## src/rtl/spare_alloc_pkg.sv

```systemverilog
// Shared types and helpers for the spare-allocation scan analyser.
package spare_alloc_pkg;

   // Entry field widths; the analyser's ROW_W/COL_W follow these.
   localparam int FAULT_ROW_W = 10;
   localparam int FAULT_COL_W = 10;

   // Widest vector the popcount helper accepts (zero-extend narrower ones).
   localparam int POPCNT_W = 64;

   typedef enum logic [1:0] {
      ST_ALL_COVERED   = 2'd0,
      ST_UNCOVERED     = 2'd1,
      ST_PIVOT_OVERUSE = 2'd2,
      ST_UNC_LIMIT     = 2'd3
   } status_e;

   typedef enum logic [1:0] {
      S_IDLE  = 2'd0,
      S_LATCH = 2'd1,
      S_SCAN  = 2'd2,
      S_DONE  = 2'd3
   } fsm_e;

   // Pivot CAM entry as packed on the bus: {en,row,col}.
   typedef struct packed {
      logic                   en;
      logic [FAULT_ROW_W-1:0] row;
      logic [FAULT_COL_W-1:0] col;
   } pivot_entry_t;

   // Non-pivot CAM entry, same layout as a pivot entry.
   typedef struct packed {
      logic                   en;
      logic [FAULT_ROW_W-1:0] row;
      logic [FAULT_COL_W-1:0] col;
   } nonpivot_entry_t;

   function automatic int unsigned popcount(input logic [POPCNT_W-1:0] v);
      int unsigned n;
      n = 0;
      for (int i = 0; i < POPCNT_W; i++) n = n + 32'(v[i]);
      return n;
   endfunction

endpackage

```

## src/rtl/np_cover_lane.sv

```systemverilog
// One scan lane: decides whether a single non-pivot fault is covered by any
// of the spare rows/columns already assigned to pivots.
module np_cover_lane #(
   parameter int ROW_W = 10,
   parameter int COL_W = 10,
   parameter int PCAM  = 4
) (
   input  logic                       i_en,
   input  logic [ROW_W-1:0]           i_row,
   input  logic [COL_W-1:0]           i_col,
   input  logic [PCAM-1:0][ROW_W-1:0] i_sp_row,
   input  logic [PCAM-1:0]            i_sp_row_vld,
   input  logic [PCAM-1:0][COL_W-1:0] i_sp_col,
   input  logic [PCAM-1:0]            i_sp_col_vld,
   output logic                       o_covered
);

   logic w_row_hit;
   logic w_col_hit;

   // Disabled entries count as covered so they never add to the uncovered tally.
   always_comb begin
      w_row_hit = 1'b0;
      w_col_hit = 1'b0;
      for (int k = 0; k < PCAM; k++) begin
         if (i_sp_row_vld[k] && (i_sp_row[k] == i_row)) w_row_hit = 1'b1;
         if (i_sp_col_vld[k] && (i_sp_col[k] == i_col)) w_col_hit = 1'b1;
      end
      o_covered = !i_en || w_row_hit || w_col_hit;
   end

endmodule

```

## src/rtl/spare_alloc_scan_analyzer.sv

```systemverilog
// Sequential spare-allocation check: validates pivot spare budgets, then scans
// the non-pivot CAM LANES entries per cycle, flagging covered faults, counting
// uncovered ones and capturing the lowest-index uncovered address.
module spare_alloc_scan_analyzer
   import spare_alloc_pkg::*;
#(
   parameter int ROW_W   = FAULT_ROW_W,
   parameter int COL_W   = FAULT_COL_W,
   parameter int PCAM    = 4,
   parameter int NPCAM   = 30,
   parameter int NUM_RS  = 2,
   parameter int NUM_CS  = 2,
   parameter int LANES   = 4,
   parameter int UNC_MAX = 8,
   localparam int E_W    = 1 + ROW_W + COL_W,
   localparam int RL_W   = $clog2(NUM_RS + 1),
   localparam int CL_W   = $clog2(NUM_CS + 1),
   localparam int CNT_W  = $clog2(NPCAM + 1)
) (
   input  logic                     i_clk,
   input  logic                     i_rst_n,
   input  logic                     i_start,
   input  logic                     i_abort,
   input  logic [PCAM*E_W-1:0]      i_pivot_fault_addr,
   input  logic [NPCAM*E_W-1:0]     i_nonpivot_fault_addr,
   input  logic [PCAM-1:0]          i_dsss,
   output logic                     o_busy,
   output logic                     o_done,
   output logic [1:0]               o_status,
   output logic [RL_W-1:0]          o_rows_left,
   output logic [CL_W-1:0]          o_cols_left,
   output logic [CNT_W-1:0]         o_uncover_cnt,
   output logic [NPCAM-1:0]         o_nonpivot_cover_result,
   output logic                     o_first_uncover_vld,
   output logic [ROW_W+COL_W-1:0]   o_first_uncover_addr
);

   localparam int SEL_W = (NPCAM > 1) ? $clog2(NPCAM) : 1;
   localparam int IDX_W = $clog2(NPCAM + LANES + 1);

   fsm_e                       r_state;
   fsm_e                       w_state_nxt;

   logic [PCAM-1:0]            r_piv_en;
   logic [PCAM-1:0]            r_dsss;
   logic [PCAM-1:0][ROW_W-1:0] r_piv_row;
   logic [PCAM-1:0][COL_W-1:0] r_piv_col;
   logic [PCAM-1:0]            r_sp_row_vld;
   logic [PCAM-1:0]            r_sp_col_vld;
   logic [IDX_W-1:0]           r_idx;
   status_e                    r_status;
   logic [RL_W-1:0]            r_rows_left;
   logic [CL_W-1:0]            r_cols_left;
   logic [CNT_W-1:0]           r_unc_cnt;
   logic [NPCAM-1:0]           r_cover;
   logic                       r_first_vld;
   logic [ROW_W+COL_W-1:0]     r_first_addr;

   pivot_entry_t               w_piv_ent  [PCAM];
   nonpivot_entry_t            w_lane_ent [LANES];
   logic [LANES-1:0]           w_lane_act;
   logic [SEL_W-1:0]           w_lane_sel [LANES];
   logic [LANES-1:0]           w_lane_cov;

   int unsigned                w_rows_used;
   int unsigned                w_cols_used;
   logic                       w_overuse;
   logic [CNT_W-1:0]           w_unc_add;
   logic [CNT_W-1:0]           w_cnt_next;
   logic                       w_first_hit;
   logic [ROW_W+COL_W-1:0]     w_first_addr;
   logic                       w_limit;
   logic                       w_last;

   logic                       w_accept;
   logic                       w_latch_ok;
   logic                       w_latch_fail;
   logic                       w_scan_upd;

   // Split the flat pivot bus into entries.
   always_comb begin
      for (int k = 0; k < PCAM; k++) begin
         w_piv_ent[k] = i_pivot_fault_addr[k*E_W +: E_W];
      end
   end

   // Spare consumption by enabled pivots: dsss=1 takes a row, dsss=0 a column.
   always_comb begin
      w_rows_used = popcount(POPCNT_W'(r_piv_en & r_dsss));
      w_cols_used = popcount(POPCNT_W'(r_piv_en & ~r_dsss));
      w_overuse   = (int'(w_rows_used) > NUM_RS) || (int'(w_cols_used) > NUM_CS);
   end

   // Lane entry selection; lanes past the end of the CAM stay inactive.
   always_comb begin
      logic [IDX_W-1:0] v_idx;
      for (int l = 0; l < LANES; l++) begin
         v_idx         = r_idx + IDX_W'(l);
         w_lane_act[l] = (r_state == S_SCAN) && (v_idx < IDX_W'(NPCAM));
         w_lane_sel[l] = w_lane_act[l] ? v_idx[SEL_W-1:0] : '0;
         w_lane_ent[l] = i_nonpivot_fault_addr[w_lane_sel[l]*E_W +: E_W];
      end
   end

   for (genvar l = 0; l < LANES; l++) begin : g_lane
      np_cover_lane #(
         .ROW_W (ROW_W),
         .COL_W (COL_W),
         .PCAM  (PCAM)
      ) u_lane (
         .i_en         (w_lane_ent[l].en),
         .i_row        (w_lane_ent[l].row),
         .i_col        (w_lane_ent[l].col),
         .i_sp_row     (r_piv_row),
         .i_sp_row_vld (r_sp_row_vld),
         .i_sp_col     (r_piv_col),
         .i_sp_col_vld (r_sp_col_vld),
         .o_covered    (w_lane_cov[l])
      );
   end

   // Sum uncovered lanes of this beat and pick the lowest uncovered lane.
   always_comb begin
      w_unc_add    = '0;
      w_first_hit  = 1'b0;
      w_first_addr = '0;
      for (int l = 0; l < LANES; l++) begin
         if (w_lane_act[l] && !w_lane_cov[l]) begin
            w_unc_add = w_unc_add + CNT_W'(1);
            if (!w_first_hit) begin
               w_first_hit  = 1'b1;
               w_first_addr = {w_lane_ent[l].row, w_lane_ent[l].col};
            end
         end
      end
      w_cnt_next = r_unc_cnt + w_unc_add;
      w_limit    = (w_cnt_next >= CNT_W'(UNC_MAX));
      w_last     = ((r_idx + IDX_W'(LANES)) >= IDX_W'(NPCAM));
   end

   // State register.
   always_ff @(posedge i_clk or negedge i_rst_n) begin
      if (!i_rst_n) r_state <= S_IDLE;
      else          r_state <= w_state_nxt;
   end

   // Next-state and control strobes; abort overrides every transition.
   always_comb begin
      w_state_nxt  = r_state;
      w_accept     = 1'b0;
      w_latch_ok   = 1'b0;
      w_latch_fail = 1'b0;
      w_scan_upd   = 1'b0;
      o_busy       = (r_state != S_IDLE);
      o_done       = (r_state == S_DONE);
      case (r_state)
         S_IDLE: begin
            if (i_start && !i_abort) begin
               w_accept    = 1'b1;
               w_state_nxt = S_LATCH;
            end
         end
         S_LATCH: begin
            if (i_abort) begin
               w_state_nxt = S_IDLE;
            end else if (w_overuse) begin
               w_latch_fail = 1'b1;
               w_state_nxt  = S_DONE;
            end else begin
               w_latch_ok  = 1'b1;
               w_state_nxt = S_SCAN;
            end
         end
         S_SCAN: begin
            if (i_abort) begin
               w_state_nxt = S_IDLE;
            end else begin
               w_scan_upd = 1'b1;
               if (w_limit || w_last) w_state_nxt = S_DONE;
            end
         end
         S_DONE:  w_state_nxt = S_IDLE;
         default: w_state_nxt = S_IDLE;
      endcase
   end

   // Capture, budget check and scan-result datapath.
   always_ff @(posedge i_clk or negedge i_rst_n) begin
      if (!i_rst_n) begin
         r_piv_en     <= '0;
         r_dsss       <= '0;
         r_piv_row    <= '0;
         r_piv_col    <= '0;
         r_sp_row_vld <= '0;
         r_sp_col_vld <= '0;
         r_idx        <= '0;
         r_status     <= ST_ALL_COVERED;
         r_rows_left  <= '0;
         r_cols_left  <= '0;
         r_unc_cnt    <= '0;
         r_cover      <= '0;
         r_first_vld  <= 1'b0;
         r_first_addr <= '0;
      end else begin
         if (w_accept) begin
            for (int k = 0; k < PCAM; k++) begin
               r_piv_en[k]  <= w_piv_ent[k].en;
               r_piv_row[k] <= w_piv_ent[k].row;
               r_piv_col[k] <= w_piv_ent[k].col;
            end
            r_dsss       <= i_dsss;
            r_idx        <= '0;
            r_unc_cnt    <= '0;
            r_cover      <= '0;
            r_first_vld  <= 1'b0;
            r_first_addr <= '0;
         end
         if (w_latch_fail) begin
            r_status    <= ST_PIVOT_OVERUSE;
            r_rows_left <= '0;
            r_cols_left <= '0;
         end
         if (w_latch_ok) begin
            r_rows_left  <= RL_W'(NUM_RS - int'(w_rows_used));
            r_cols_left  <= CL_W'(NUM_CS - int'(w_cols_used));
            r_sp_row_vld <= r_piv_en & r_dsss;
            r_sp_col_vld <= r_piv_en & ~r_dsss;
         end
         if (w_scan_upd) begin
            for (int l = 0; l < LANES; l++) begin
               if (w_lane_act[l]) r_cover[w_lane_sel[l]] <= w_lane_cov[l];
            end
            r_unc_cnt <= w_cnt_next;
            r_idx     <= r_idx + IDX_W'(LANES);
            if (!r_first_vld && w_first_hit) begin
               r_first_vld  <= 1'b1;
               r_first_addr <= w_first_addr;
            end
            if (w_limit)
               r_status <= ST_UNC_LIMIT;
            else if (w_last)
               r_status <= (w_cnt_next == '0) ? ST_ALL_COVERED : ST_UNCOVERED;
         end
      end
   end

   assign o_status                = r_status;
   assign o_rows_left             = r_rows_left;
   assign o_cols_left             = r_cols_left;
   assign o_uncover_cnt           = r_unc_cnt;
   assign o_nonpivot_cover_result = r_cover;
   assign o_first_uncover_vld     = r_first_vld;
   assign o_first_uncover_addr    = r_first_addr;

endmodule
```

## config.mk

```make
export PLATFORM = asap7
export DESIGN_NAME = spare_alloc_scan_analyzer
export DESIGN_NICKNAME = d
export VERILOG_FILES = /design/src/rtl/spare_alloc_pkg.sv /design/src/rtl/np_cover_lane.sv /design/src/rtl/spare_alloc_scan_analyzer.sv
export SDC_FILE = /design/constraint.sdc
export NUM_CORES = 1
export LEC_CHECK = 0
export ABC_AREA = 1
export BUFFER_PORTS_ARGS = -buffer_cell BUFx2_ASAP7_75t_R
export CAP_MARGIN = 20
export CORE_MARGIN = 2.5
export CORE_UTILIZATION = 35
export CORNER = WC
export DETAILED_ROUTE_END_ITERATION = 8
export HOLD_SLACK_MARGIN = 2.0
export PLACE_DENSITY_LB_ADDON = 0.08
export SLEW_MARGIN = 15
export SYNTH_ARGS = -nofsm -noshare
export SYNTH_HDL_FRONTEND = slang
export SYNTH_HIERARCHICAL = 1
export SYNTH_MINIMUM_KEEP_SIZE = 0
export SYNTH_SLANG_ARGS = --single-unit
```

## constraint.sdc

```tcl
# times in ps, capacitances in fF
create_clock -name i_clk -period 2010 [get_ports i_clk]
set_input_delay 201 -clock i_clk [delete_from_list [all_inputs] [get_ports i_clk]]
set_output_delay 201 -clock i_clk [all_outputs]
set_load 10 [all_outputs]
```

==> results of run 1 <==
[worst register-to-register path: cells and delay by family (launching register included)]
| family | cells | stage delay, ps |
|---|---|---|
| buf+inv | 3 | 433 |
| flops | 1 | 154 |
| simple gates | 14 | 767 |
| xor+xnor | 1 | 57 |
| compound gates | 4 | 211 |
[sequential cells by signal, indices dropped and copies added (netlist names)]
| name | flops |
|---|---|
| o_nonpivot_cover_result | 30 |
| o_cols_left | 2 |
| o_rows_left | 2 |
| r_sp_col_vld | 4 |
| o_status | 2 |
| r_idx | 4 |
| r_piv_en | 4 |
| o_first_uncover_addr | 20 |
| o_uncover_cnt | 5 |
| r_sp_row_vld | 4 |
| r_state | 2 |
| r_dsss | 4 |
| o_first_uncover_vld | 1 |
| r_piv_row | 40 |
| r_piv_col | 40 |
[area by class of cell]
cell class	instances	area, um2
Tie cell	164	7.17
Fill cell	5784	572
Clock buffer	18	5.51
Tap cell	291	8.49
Multi-Input combinational cell	2350	255
Sequential cell	164	62.2
Inverter	361	16.5
Timing Repair Buffer	828	62.2
Clock inverter	14	2.62
[routing by layer]
layer	up-vias	global-route usage (%)	part of all wire, %
M1	11876	-	-
M2	19139	29.6	32
M3	2773	28.8	44
M4	592	9.45	14
M5	4	8.75	9.4
M6	0	0	0
M7	-	0	0
[path summary, 6_finish.rpt]
check / cells after the start / slack (ps) / end / from
min: 1 / 84 / r_sp_col_vld[2] / r_sp_col_vld[2]
min reg2reg: 1 / 84 / r_sp_col_vld[2] / r_sp_col_vld[2]
max reg2reg: 22 / 351 / o_first_uncover_addr[15] / r_idx[4]
min in group asynchronous: 1 / 94 / r_piv_col[30] / i_rst_n
max: 22 / 351 / o_first_uncover_addr[15] / r_idx[4]
max in group asynchronous: 2 / 1663 / r_idx[4] / i_rst_n
[where the power goes]
group          leakage (uW)  switching [uW]  internal [uW]
registers             0.345            11.5            101
logic                  3.96             405            308
clock network         0.149            39.3           50.5
total                  4.46             456            460
[cells in the final DEF (no fill, tap or decap), drive strengths merged]
cell       netlist  routed
TIEHI            1     164
AND2           100     100
XNOR2          125     125
NOR2           259     259
BUF            236     846
CKINVDC          0       5
OR4              1       1
NAND2          327     327
AOI211           7       7
AND3           197     197
AO21           394     394
AO22             3       3
OA211           37      37
OA21           174     174
NOR3            49      49
AO221           86      86
DFFASRHQN      164     164
OA22             1       1
AOI21           86      86
OR2              5       5
NAND3           65      65
AO32            37      37
AOI221          12      12
INV            361     370
AOI22           13      13
OAI21          149     149
FA               3       3
OAI22           24      24
OR3             71      71
XOR2           125     125
[stage by stage]
step / hold slack (ps) / std cells / power (uW) / setup WS [ps]
4_1_cts: 84.4 / 4186 / 913 / 381
3_5_place_dp: 84.0 / 4154 / 822 / 396
5_1_grt: 86.8 / 4190 / 947 / 316
6_report: 83.9 / 4190 / 920 / 351
3_3_place_gp: 82.9 / 4154 / 821 / 406
2_1_floorplan: 79.1 / 3275 / 702 / 827
[Yosys cell counts, drive strengths merged]
library cell,count
AO21,394
INV,361
NAND2,327
NOR2,259
BUF,236
AND3,197
OA21,174
DFFASRHQN,164
OAI21,149
XNOR2,125
XOR2,125
AND2,100
AO221,86
AOI21,86
OR3,71
NAND3,65
NOR3,49
AO32,37
OA211,37
OAI22,24
AOI22,13
AOI221,12
AOI211,7
OR2,5
AO22,3
FA,3
OA22,1
OR4,1
TIEHI,1
[logic make-up (layout without fill, tap and decap cells)]
logic type               count (synthesis)  in the layout  synth area share (%)
other                                    1            164                0.0124
AND/OR/NAND/NOR                       1074           1074                  29.5
flip-flops                             164            164                  17.7
AO/OA/AOI/OAI                         1023           1023                  31.4
adder cells (fa/ha/maj)                  3              3                 0.174
XOR/XNOR                               250            250                  11.4
buffers and inverters                  597           1221                  9.81
==> results.md, run 1 <==
- Layout cell share with drive strength beyond 1: 37.7%
- First-pass GRT wire length: 23600 um
- Largest net degree at the start of global routing: 101
- Htree depth: 4
- Die Ht: 36.7 um
- M3 WL: 7980 um
- Max incr delay on CP: 154 ps
- Cell Area, Placed: 410 um2
- 1st-pass router iterations: 5
- Crit-path most repeated cell: NAND2x1
- Area Growth Syn to Fin: 19.3%
- WP data arrival: 1745 ps
- Top post-synthesis cells by area: DFFASRHQNx1 (18%), AO21x1 (9.8%), NAND2x1 (7.8%)
- Routed length on M4: 2640 um
- Worst skew pair latency: 126 ps
- Rel. slew slack: 16.0%
- Share of the yosys chip area belonging to registers: 17.7%
- N_diodes: 0
- Row Count: 116
- Worst path cell trace: NOR3x1 -> NOR2x2 -> BUFx5 -> BUFx5 -> NOR2x1 -> AO21x1 -> AO32x1 -> NAND2x1 -> NAND2x1 -> XNOR2x2 -> NAND2x1 -> NOR2x1 -> NAND2x1 -> OAI21x1 -> NOR3x1 -> NAND3x1 -> NOR3x2 -> NOR2x1 -> AO21x1 -> INVx2 -> OR3x1 -> NAND2x1
- Slew Limit Fails: 0
- Final instance area: 419 um2
- Slowest-stage cell, CP: DFFASRHQNx1
- I/O Buffers: 785
- Syn Std Cell Area: 351 um2
- Syn Inst Count: 3112
- Setup TNS: 0 ps
- Largest delay share family, worst path: simple AND/OR/NAND/NOR gates
- RePlAce Congestion: 0.662
- CP bufs+invs: 3
- Fin util: 42.3%
- RSZ-0062 raised after global routing: no
- Die span in x: 36.7 um
- Routed len/inst: 4.36 um
- Post-synth top area share: 17.7%
- Max VDD drop: 1.04 mV
- M2 WL: 5920 um
- IO Pins: 786
- # setup viols final: 0
- DR iter-0 viols: 832
- # DRC: 0
- Clock Skew: 13.4 ps
- CP Class: flip-flop to flip-flop
- Gr usage total: 15.5%
- Tcrit/Tclk final: 82.5%
- Crit-path max FO: 74
- Hpwl dp: 15300 um
- Core ar.: 991 um2
- Vias in the first global route: 29254
- Max_cap viols: 0
- Status: complete, no violations
- Initial core utilization: 35.5%
- Setup crit start kind: flip-flop
- Final nets: 4611
- Via count: 34384
- Antenna viol nets, final: 0
- CTS Hold Bufs: 0
- Final global-route overflow total: 0
- Yosys warns: 36
- CP required: 2096 ps
- CTS sink count: 164
- Pwr Density: 2190 nW/um2
- Final Hold Fails: 0
- Clk root buf: BUFx8
- Max Clk Rate: 603 MHz
- Clk buf depth: 2
- Post-CTS setup repair buffer count: 0
- Static Leakage: 4.46 uW
- Avg Inst Size Synth: 0.113 um2
- TritonCTS clock tree: done
- Total detailed-routing wirelength: 18300 um
- PostCTS Resize Cnt: 0
- Synth area leader: DFFASRHQNx1
- Clock transition at path regs: 24 ps
- CTS Buf Count: 17
- Yosys cell types: 42
- Measured slew at the worst slew-check pin: 269 ps
- Die footprint: 1350 um2
- Seq cells post-synth: 164
- Vias/cell: 8.21
- Worst Hold Class: flip-flop to flip-flop
- Fin crit period: 1659 ps
- Worst Setup End Kind: flip-flop
(Power assumes the default switching activity.)
==> run 2: changes to the inputs <==
--- a/config.mk
+++ b/config.mk
@@ -5,7 +5,7 @@
 export SDC_FILE = /design/constraint.sdc
 export NUM_CORES = 1
 export LEC_CHECK = 0
-export ABC_AREA = 1
+export ABC_AREA = 0
 export BUFFER_PORTS_ARGS = -buffer_cell BUFx2_ASAP7_75t_R
 export CAP_MARGIN = 20
 export CORE_MARGIN = 2.5
==> constraint.sdc (replaced) <==
# times in ps, capacitances in fF
create_clock -name i_clk -period 1730 [get_ports i_clk]
set_input_delay 173 -clock i_clk [delete_from_list [all_inputs] [get_ports i_clk]]
set_output_delay 173 -clock i_clk [all_outputs]
set_load 10 [all_outputs]
==> results.md, run 2 <==
- CTS sink count: 164 (unchanged)
- Tcrit/Tclk final: 86.5% (was 82.5%)
- First-pass GRT wire length: 23200 um (was 23600 um)
- Post-CTS setup repair buffer count: 0 (unchanged)
- Largest net degree at the start of global routing: 94 (was 101)
- DR iter-0 viols: 1068 (was 832)
- I/O Buffers: 785 (unchanged)
- Final Hold Fails: 0 (unchanged)
- Crit-path max FO: 45 (was 74)
- Reg power frac: 14.7% (was 12.3%)
- # DRC: 0 (unchanged)
- Gr usage total: 16.8% (was 15.5%)
- Vias/cell: 9.24 (was 8.21)
- Pwr Density: 2350 nW/um2 (was 2190 nW/um2)
- Yosys cell types: 51 (was 42)
- RSZ-0062 raised after global routing: no (unchanged)
- Max VDD drop: 0.761 mV (was 1.04 mV)
- Crit-path most repeated cell: OR4x1 (was NAND2x1)
- IO Pins: 786 (unchanged)
- Final nets: 4059 (was 4611)
- Max_cap viols: 0 (unchanged)
- Via count: 33432 (was 34384)
- Fin crit period: 1497 ps (was 1659 ps)
- Total detailed-routing wirelength: 17900 um (was 18300 um)
- Setup WS post-layout: 233 ps (was 351 ps)
- Routed len/inst: 4.96 um (was 4.36 um)
- Setup crit start kind: flip-flop (unchanged)
- Post-synth top area share: 20.0% (was 17.7%)
- Initial core utilization: 35.5% (about the same)
- Place WS: 253 ps (was 396 ps)
- CP required: 1814 ps (was 2096 ps)
- Syn Std Cell Area: 311 um2 (was 351 um2)
- Die footprint: 1210 um2 (was 1350 um2)
- Synth area leader: DFFASRHQNx1 (unchanged)
- Htree depth: 4 (unchanged)
- Combinational Power Share: 73.6% (was 77.9%)
- Ys flop type: DFFASRHQNx1 (unchanged)
- RePlAce Congestion: 0.689 (was 0.662)
- Worst skew pair latency: 132 ps (was 126 ps)
- Slowest-stage cell, CP: DFFASRHQNx1 (unchanged)
- N_diodes: 0 (unchanged)
- Top-count cell post-synth: AO21x1 (unchanged)
- Clock transition at path regs: 22 ps (was 24 ps)
- NetSw: 381 uW (was 456 uW)
- Worst path cell trace: BUFx3 -> NOR2x1 -> NOR2x1 -> BUFx2 -> AO221x1 -> AND2x2 -> XNOR2x2 -> AND4x1 -> AND4x1 -> OR4x1 -> OR4x1 -> AND2x2 -> OA22x2 -> OR4x1 -> FAx1 -> XOR2x2 -> XNOR2x2 -> AO32x1 -> AOI22x1 (was NOR3x1 -> NOR2x2 -> BUFx5 -> BUFx5 -> NOR2x1 -> AO21x1 -> AO32x1 -> NAND2x1 -> NAND2x1 -> XNOR2x2 -> NAND2x1 -> NOR2x1 -> NAND2x1 -> OAI21x1 -> NOR3x1 -> NAND3x1 -> NOR3x2 -> NOR2x1 -> AO21x1 -> INVx2 -> OR3x1 -> NAND2x1)
- Share of the yosys chip area belonging to registers: 20.0% (was 17.7%)
- Rel. slew slack: 15.0% (was 16.0%)
- Clk buf depth: 2 (unchanged)
- Yosys warns: 36 (unchanged)
- Slew Limit Fails: 0 (unchanged)
- Static Leakage: 4.18 uW (was 4.46 uW)
- Clk root buf: BUFx8 (unchanged)
- Status: complete, no violations (unchanged)
- Clock share of power: 11.7% (was 9.8%)
- Commonest non-fill, non-tap cell in the layout: BUFx2 (unchanged)
- Power Total: 888 uW (was 920 uW)
- Avg Inst Size Synth: 0.121 um2 (was 0.113 um2)
- Worst Hold Class: primary input to asynchronous set/reset pin (was flip-flop to flip-flop)
- Fin util: 43.1% (was 42.3%)
- Hpwl dp: 15200 um (was 15300 um)
- Commonest non-fill, non-tap cells in the layout: BUFx2 (812), AO21x1 (336), XNOR2x2 (275) (was BUFx2 (802), AO21x1 (394), INVx1 (330))
- CTS Buf Count: 17 (unchanged)
- Internal power: 502 uW (was 460 uW)
- Max Clk Rate: 668 MHz (was 603 MHz)
- Net Sw Frac: 43.0% (was 49.6%)
- Antenna viol nets, final: 0 (unchanged)
- Commonest cells in the synthesized netlist: AO21x1 (336), XNOR2x2 (275), INVx1 (262), BUFx2 (215), AND3x1 (170) (was AO21x1 (394), INVx1 (336), NAND2x1 (313), NOR2x1 (256), BUFx2 (206))
- Worst Setup End Kind: flip-flop (unchanged)
- CTS Hold Bufs: 0 (unchanged)
- Core ar.: 876 um2 (was 991 um2)
- # setup viols final: 0 (unchanged)
- Top post-synthesis cells by area: DFFASRHQNx1 (20%), XNOR2x2 (14%), AO21x1 (9.4%) (was DFFASRHQNx1 (18%), AO21x1 (9.8%), NAND2x1 (7.8%))
- Clock Skew: 21.6 ps (was 13.4 ps)
- Final global-route overflow total: 0 (unchanged)
- Syn Inst Count: 2564 (was 3112)
- Setup TNS: 0 ps (unchanged)
- Fill count: 4887 (was 5784)
- 1st-pass router iterations: 7 (was 5)
- Ys async rst share: 100% (unchanged)
- Seq cells post-synth: 164 (unchanged)
- CP Class: flip-flop to flip-flop (unchanged)
- Row Count: 109 (was 116)
- Area Growth Syn to Fin: 21.4% (was 19.3%)
- Measured slew at the worst slew-check pin: 272 ps (was 269 ps)
- Die Ht: 34.8 um (was 36.7 um)
- Max incr delay on CP: 155 ps (was 154 ps)
- Die span in x: 34.8 um (was 36.7 um)
- Vias in the first global route: 28263 (was 29254)
- Layout cell share with drive strength beyond 1: 50.6% (was 37.7%)
- PostCTS Resize Cnt: 0 (unchanged)
- WP data arrival: 1581 ps (was 1745 ps)
- TritonCTS clock tree: done (unchanged)
==> run 2: kinds of logic (layout without fill, tap and decap cells) <==
kind of cell	Yosys count	after routing	synth area share, %
adders and majority gates	5	5	0.281
AOI/OAI and AO/OA	972	972	36.4
and+or+nand+nor	609	609	18.1
xor gates and xnor gates	296	296	15.4
DFF	164	164	20.0
buffers and inverters	517	1137	9.88
other	1	164	0.0141
==> run 2: metal layers <==
metal | global-route usage (%) | up-vias | wire [um]
M6 | 0.0998 | 0 | 29
M1 | - | 10698 | -
M2 | 30.9 | 18214 | 5230
M7 | 0 | - | 0
M5 | 10.2 | 14 | 1800
M3 | 30.3 | 3718 | 7580
M4 | 12.0 | 788 | 3300
==> run 2: worst max-delay path: cells and delay by family, from the launching register on <==
| kind | cells | cell delay, ps |
|---|---|---|
| and+or+nand+nor | 9 | 618 |
| buffers and inverters | 2 | 265 |
| AOI/OAI and AO/OA | 4 | 189 |
| xor gates and xnor gates | 3 | 166 |
| DFF | 1 | 155 |
| adders and majority gates | 1 | 47 |
==> run 2: final cells by class <==
type                            instances  area, um2  area share, %
Inverter                              266       11.8           3.11
Multi-Input combinational cell       1882        218           57.7
Timing Repair Buffer                  839       63.1           16.7
Tie cell                              164       7.17           1.90
Sequential cell                       164       62.2           16.5
Tap cell                              273       7.96           2.11
Clock inverter                         13       1.81          0.479
Clock buffer                           19       5.69           1.50
==> run 2: power by group through the flow <==
stage | registers [uW] | logic [uW] | clock network, uW
detailed placement | 132 | 639 | 0
global route | 132 | 668 | 108
floorplan | 128 | 533 | 0
global placement | 132 | 635 | 0
CTS | 131 | 640 | 105
finish | 131 | 653 | 104
==> run 2: final timing paths <==
kind / start / end / slack, ps / cells past startpoint
min in group i_clk: i_dsss[1] / r_dsss[1] / 78 / 2
worst max-delay path: r_idx[2] / o_status[0] / 233 / 19
max in group asynchronous: i_rst_n / o_uncover_cnt[1] / 1431 / 4
worst max register to register: r_idx[2] / o_status[0] / 233 / 19
worst min-delay path: i_rst_n / r_dsss[2] / 60 / 1
worst min register to register: o_cols_left[1] / o_cols_left[1] / 84 / 1
==> run 2: through the flow <==
step	instance area, um2	hold WS [ps]	instances
detailed placement	369	84.0	3582
finish	378	60.2	3620
global route	378	54.7	3620
CTS	376	64.6	3614
floorplan	318	79.1	2727
global placement	369	83.6	3582
==> run 3: changes to the inputs <==
--- a/config.mk
+++ b/config.mk
@@ -17,6 +17,4 @@
 export SLEW_MARGIN = 15
 export SYNTH_ARGS = -nofsm -noshare
 export SYNTH_HDL_FRONTEND = slang
-export SYNTH_HIERARCHICAL = 1
-export SYNTH_MINIMUM_KEEP_SIZE = 0
 export SYNTH_SLANG_ARGS = --single-unit
==> results.md, run 3 <==
- Compound-cell area share of the yosys netlist: 33.3% (was 36.4%)
- Setup WS post-layout: 177 ps (was 233 ps)
- Final nets: 4051 (was 4059)
- Max Clk Rate: 644 MHz (was 668 MHz)
- Clk buf depth: 2 (unchanged)
- Area Growth Syn to Fin: 19.1% (was 21.4%)
- CTS Hold Bufs: 0 (unchanged)
- # DRC: 0 (unchanged)
- Commonest cells in the synthesized netlist: AO21x1 (256), BUFx2 (234), AND4x1 (224), INVx1 (169), DFFASRHQNx1 (164) (was AO21x1 (336), XNOR2x2 (275), INVx1 (262), BUFx2 (215), AND3x1 (170))
- Yosys warns: 1 (was 36)
- Die span in x: 35.6 um (was 34.8 um)
- Slowest-stage cell, CP: DFFASRHQNx1 (unchanged)
- Antenna viol nets, final: 0 (unchanged)
- Routed len/inst: 5.18 um (was 4.96 um)
- XOR/XNOR Fraction of Synth Area: 13.9% (was 15.4%)
- Hpwl dp: 15700 um (was 15200 um)
- Syn Inst Count: 2601 (was 2564)
- Top-count cell post-synth: AO21x1 (unchanged)
- Die footprint: 1270 um2 (was 1210 um2)
- M3 WL: 7720 um (was 7580 um)
- M2 WL: 5700 um (was 5230 um)
- Max_cap viols: 0 (unchanged)
- Cell Area, Placed: 382 um2 (was 369 um2)
- Place WS: 229 ps (was 253 ps)
- CTS sink count: 164 (unchanged)
- Fin crit period: 1553 ps (was 1497 ps)
- 1st-pass router iterations: 4 (was 7)
- Top post-synthesis cells by area: DFFASRHQNx1 (19%), XNOR2x2 (7.9%), OA31x2 (7.5%) (was DFFASRHQNx1 (20%), XNOR2x2 (14%), AO21x1 (9.4%))
- Row Count: 112 (was 109)
- Initial core utilization: 35.5% (about the same)
- Layout cell share with drive strength beyond 1: 48.5% (was 50.6%)
- Max VDD drop: 0.961 mV (was 0.761 mV)
- Clk root buf: BUFx8 (unchanged)
- Core ar.: 924 um2 (was 876 um2)
- CTS Buf Count: 17 (unchanged)
- Syn Std Cell Area: 328 um2 (was 311 um2)
- Total detailed-routing wirelength: 18700 um (was 17900 um)
- Max incr delay on CP: 146 ps (was 155 ps)
- Worst Setup End Kind: flip-flop (unchanged)
- Slew Limit Fails: 0 (unchanged)
- Largest family of logic cells by synthesized area: compound AO/OA/AOI/OAI gates (unchanged)
- Synth area leader: DFFASRHQNx1 (unchanged)
- Clock transition at path regs: 24 ps (was 22 ps)
- Htree depth: 4 (unchanged)
- Share of the yosys chip area belonging to registers: 18.9% (was 20.0%)
- Post-synth top area share: 18.9% (was 20.0%)
- Largest delay share family, worst path: simple AND/OR/NAND/NOR gates (unchanged)
- Avg Inst Size Synth: 0.126 um2 (was 0.121 um2)
- Yosys cell types: 48 (was 51)
- RePlAce Congestion: 0.692 (was 0.689)
- Largest net degree at the start of global routing: 117 (was 94)
- Fill count: 5047 (was 4887)
- WP data arrival: 1647 ps (was 1581 ps)
- Worst skew pair latency: 133 ps (was 132 ps)
- Commonest non-fill, non-tap cells in the layout: BUFx2 (812), AO21x1 (256), AND4x1 (224) (was BUFx2 (812), AO21x1 (336), XNOR2x2 (275))
- Fin util: 42.3% (was 43.1%)
- CP required: 1824 ps (was 1814 ps)
- TritonCTS clock tree: done (unchanged)
- Setup TNS: 0 ps (unchanged)
- Ys flop type: DFFASRHQNx1 (unchanged)
- Measured slew at the worst slew-check pin: 267 ps (was 272 ps)
- Final global-route overflow total: 0 (unchanged)
- RSZ-0062 raised after global routing: no (unchanged)
- Worst Hold Class: primary input to asynchronous set/reset pin (unchanged)
- Ys async rst share: 100% (unchanged)
- Adder-cell share of the synthesized area: 0.186% (was 0.281%)
- Status: complete, no violations (unchanged)
- Vias in the first global route: 29217 (was 28263)
- Setup crit start kind: flip-flop (unchanged)
- Gr usage total: 16.8% (about the same)
- Simple-gate share of the synthesized area: 24.4% (was 18.1%)
- IO Pins: 786 (unchanged)
- Vias/cell: 9.44 (was 9.24)
- N_diodes: 0 (unchanged)
- Seq cells post-synth: 164 (unchanged)
- DR iter-0 viols: 994 (was 1068)
- Final instance area: 391 um2 (was 378 um2)
- I/O Buffers: 785 (unchanged)
- First-pass GRT wire length: 24100 um (was 23200 um)
- Die Ht: 35.6 um (was 34.8 um)
- Static Leakage: 4.21 uW (was 4.18 uW)
- Rel. slew slack: 16.7% (was 15.0%)
- PostCTS Resize Cnt: 0 (unchanged)
- Worst path cell trace: INVx4 -> NAND2x1 -> BUFx2 -> AOI221x1 -> AO22x1 -> AND2x2 -> OR5x1 -> OR5x1 -> AND5x1 -> AND2x2 -> NOR3x1 -> OA211x2 -> NOR2x1 -> OR2x2 -> FAx1 -> XOR2x2 -> XNOR2x2 -> OR2x2 -> OA31x2 -> AO31x2 (was BUFx3 -> NOR2x1 -> NOR2x1 -> BUFx2 -> AO221x1 -> AND2x2 -> XNOR2x2 -> AND4x1 -> AND4x1 -> OR4x1 -> OR4x1 -> AND2x2 -> OA22x2 -> OR4x1 -> FAx1 -> XOR2x2 -> XNOR2x2 -> AO32x1 -> AOI22x1)
- Tcrit/Tclk final: 89.8% (was 86.5%)
- Power Total: 843 uW (was 888 uW)
- Post-CTS setup repair buffer count: 0 (unchanged)
- CP Class: flip-flop to flip-flop (unchanged)
- Pwr Density: 2150 nW/um2 (was 2350 nW/um2)
- Via count: 34160 (was 33432)
- Clock Skew: 21.1 ps (was 21.6 ps)
- # setup viols final: 0 (unchanged)
- Commonest non-fill, non-tap cell in the layout: BUFx2 (unchanged)
- CP bufs+invs: 2 (unchanged)
- Top layer in use: M7 (was M6)
- Crit-path max FO: 46 (was 45)
- Final Hold Fails: 0 (unchanged)
- Routed length on M4: 3580 um (was 3300 um)
-- run 3: changes by cell type in the layout (fill, tap and decap cells not counted), sizes merged, moves of 65 or more --
cell | before | now
OA31 | 31 | 113
AO21 | 336 | 256
XOR2 | 9 | 114
NOR2 | 20 | 106
XNOR2 | 287 | 169
INV | 277 | 175
AND4 | 87 | 224
AND3 | 171 | 106
-- run 3: path summary, 6_finish.rpt --
check / startpoint / cells past startpoint / to / slack (ps)
max: r_state[1] / 20 / o_status[0] / 177
min: i_rst_n / 1 / o_nonpivot_cover_result[12] / 59
max reg2reg: r_state[1] / 20 / o_status[0] / 177
min reg2reg: o_cols_left[0] / 1 / o_cols_left[0] / 82
max in group asynchronous: i_rst_n / 3 / r_piv_col[17] / 1263
min in group i_clk: i_pivot_fault_addr[50] / 2 / r_piv_col[28] / 77
-- run 3: cell families (layout without fill, tap and decap cells) --
| kind of cell | count (synthesis) | count (layout) |
|---|---|---|
| AO/OA/AOI/OAI | 852 | 852 |
| XOR/XNOR | 283 | 283 |
| adder cells (fa/ha/maj) | 3 | 3 |
| buffers and inverters | 463 | 1037 |
| flip-flops | 164 | 164 |
| other | 1 | 164 |
| AND/OR/NAND/NOR | 835 | 835 |
-- run 3: report_power, final --
| part | leakage [uW] | switching (uW) | total [uW] | internal (uW) |
|---|---|---|---|---|
| clock | 0.151 | 42.1 | 105 | 63.2 |
| sequential | 0.348 | 64.9 | 174 | 109 |
| combinational | 3.71 | 273 | 563 | 287 |
| total | 4.21 | 380 | 843 | 459 |
-- run 3: cell type report --
class	instances	area (um2)	area share, %
flip-flops and latches	164	62.2	15.9
inverters	169	7.49	1.92
multi-input cells	1973	235	60.2
well taps	281	8.19	2.09
repair buffers	837	63.0	16.1
clock inverters	9	1.62	0.414
tie cells	164	7.17	1.83
clock buffers	22	6.20	1.58
-- run 3: per-layer routing --
layer	GRT usage [%]	up-vias
M7	0.114	-
M6	0.196	14
M5	9.14	33
M2	31.3	18581
M1	-	10980
M4	13.4	743
M3	29.6	3809
-- run 3: through the flow --
stage	cells	hold WS, ps
detailed placement	3582	83.8
global route	3619	57.4
CTS	3613	65.1
global placement	3582	83.9
finish	3619	58.8
floorplan	2764	79.1
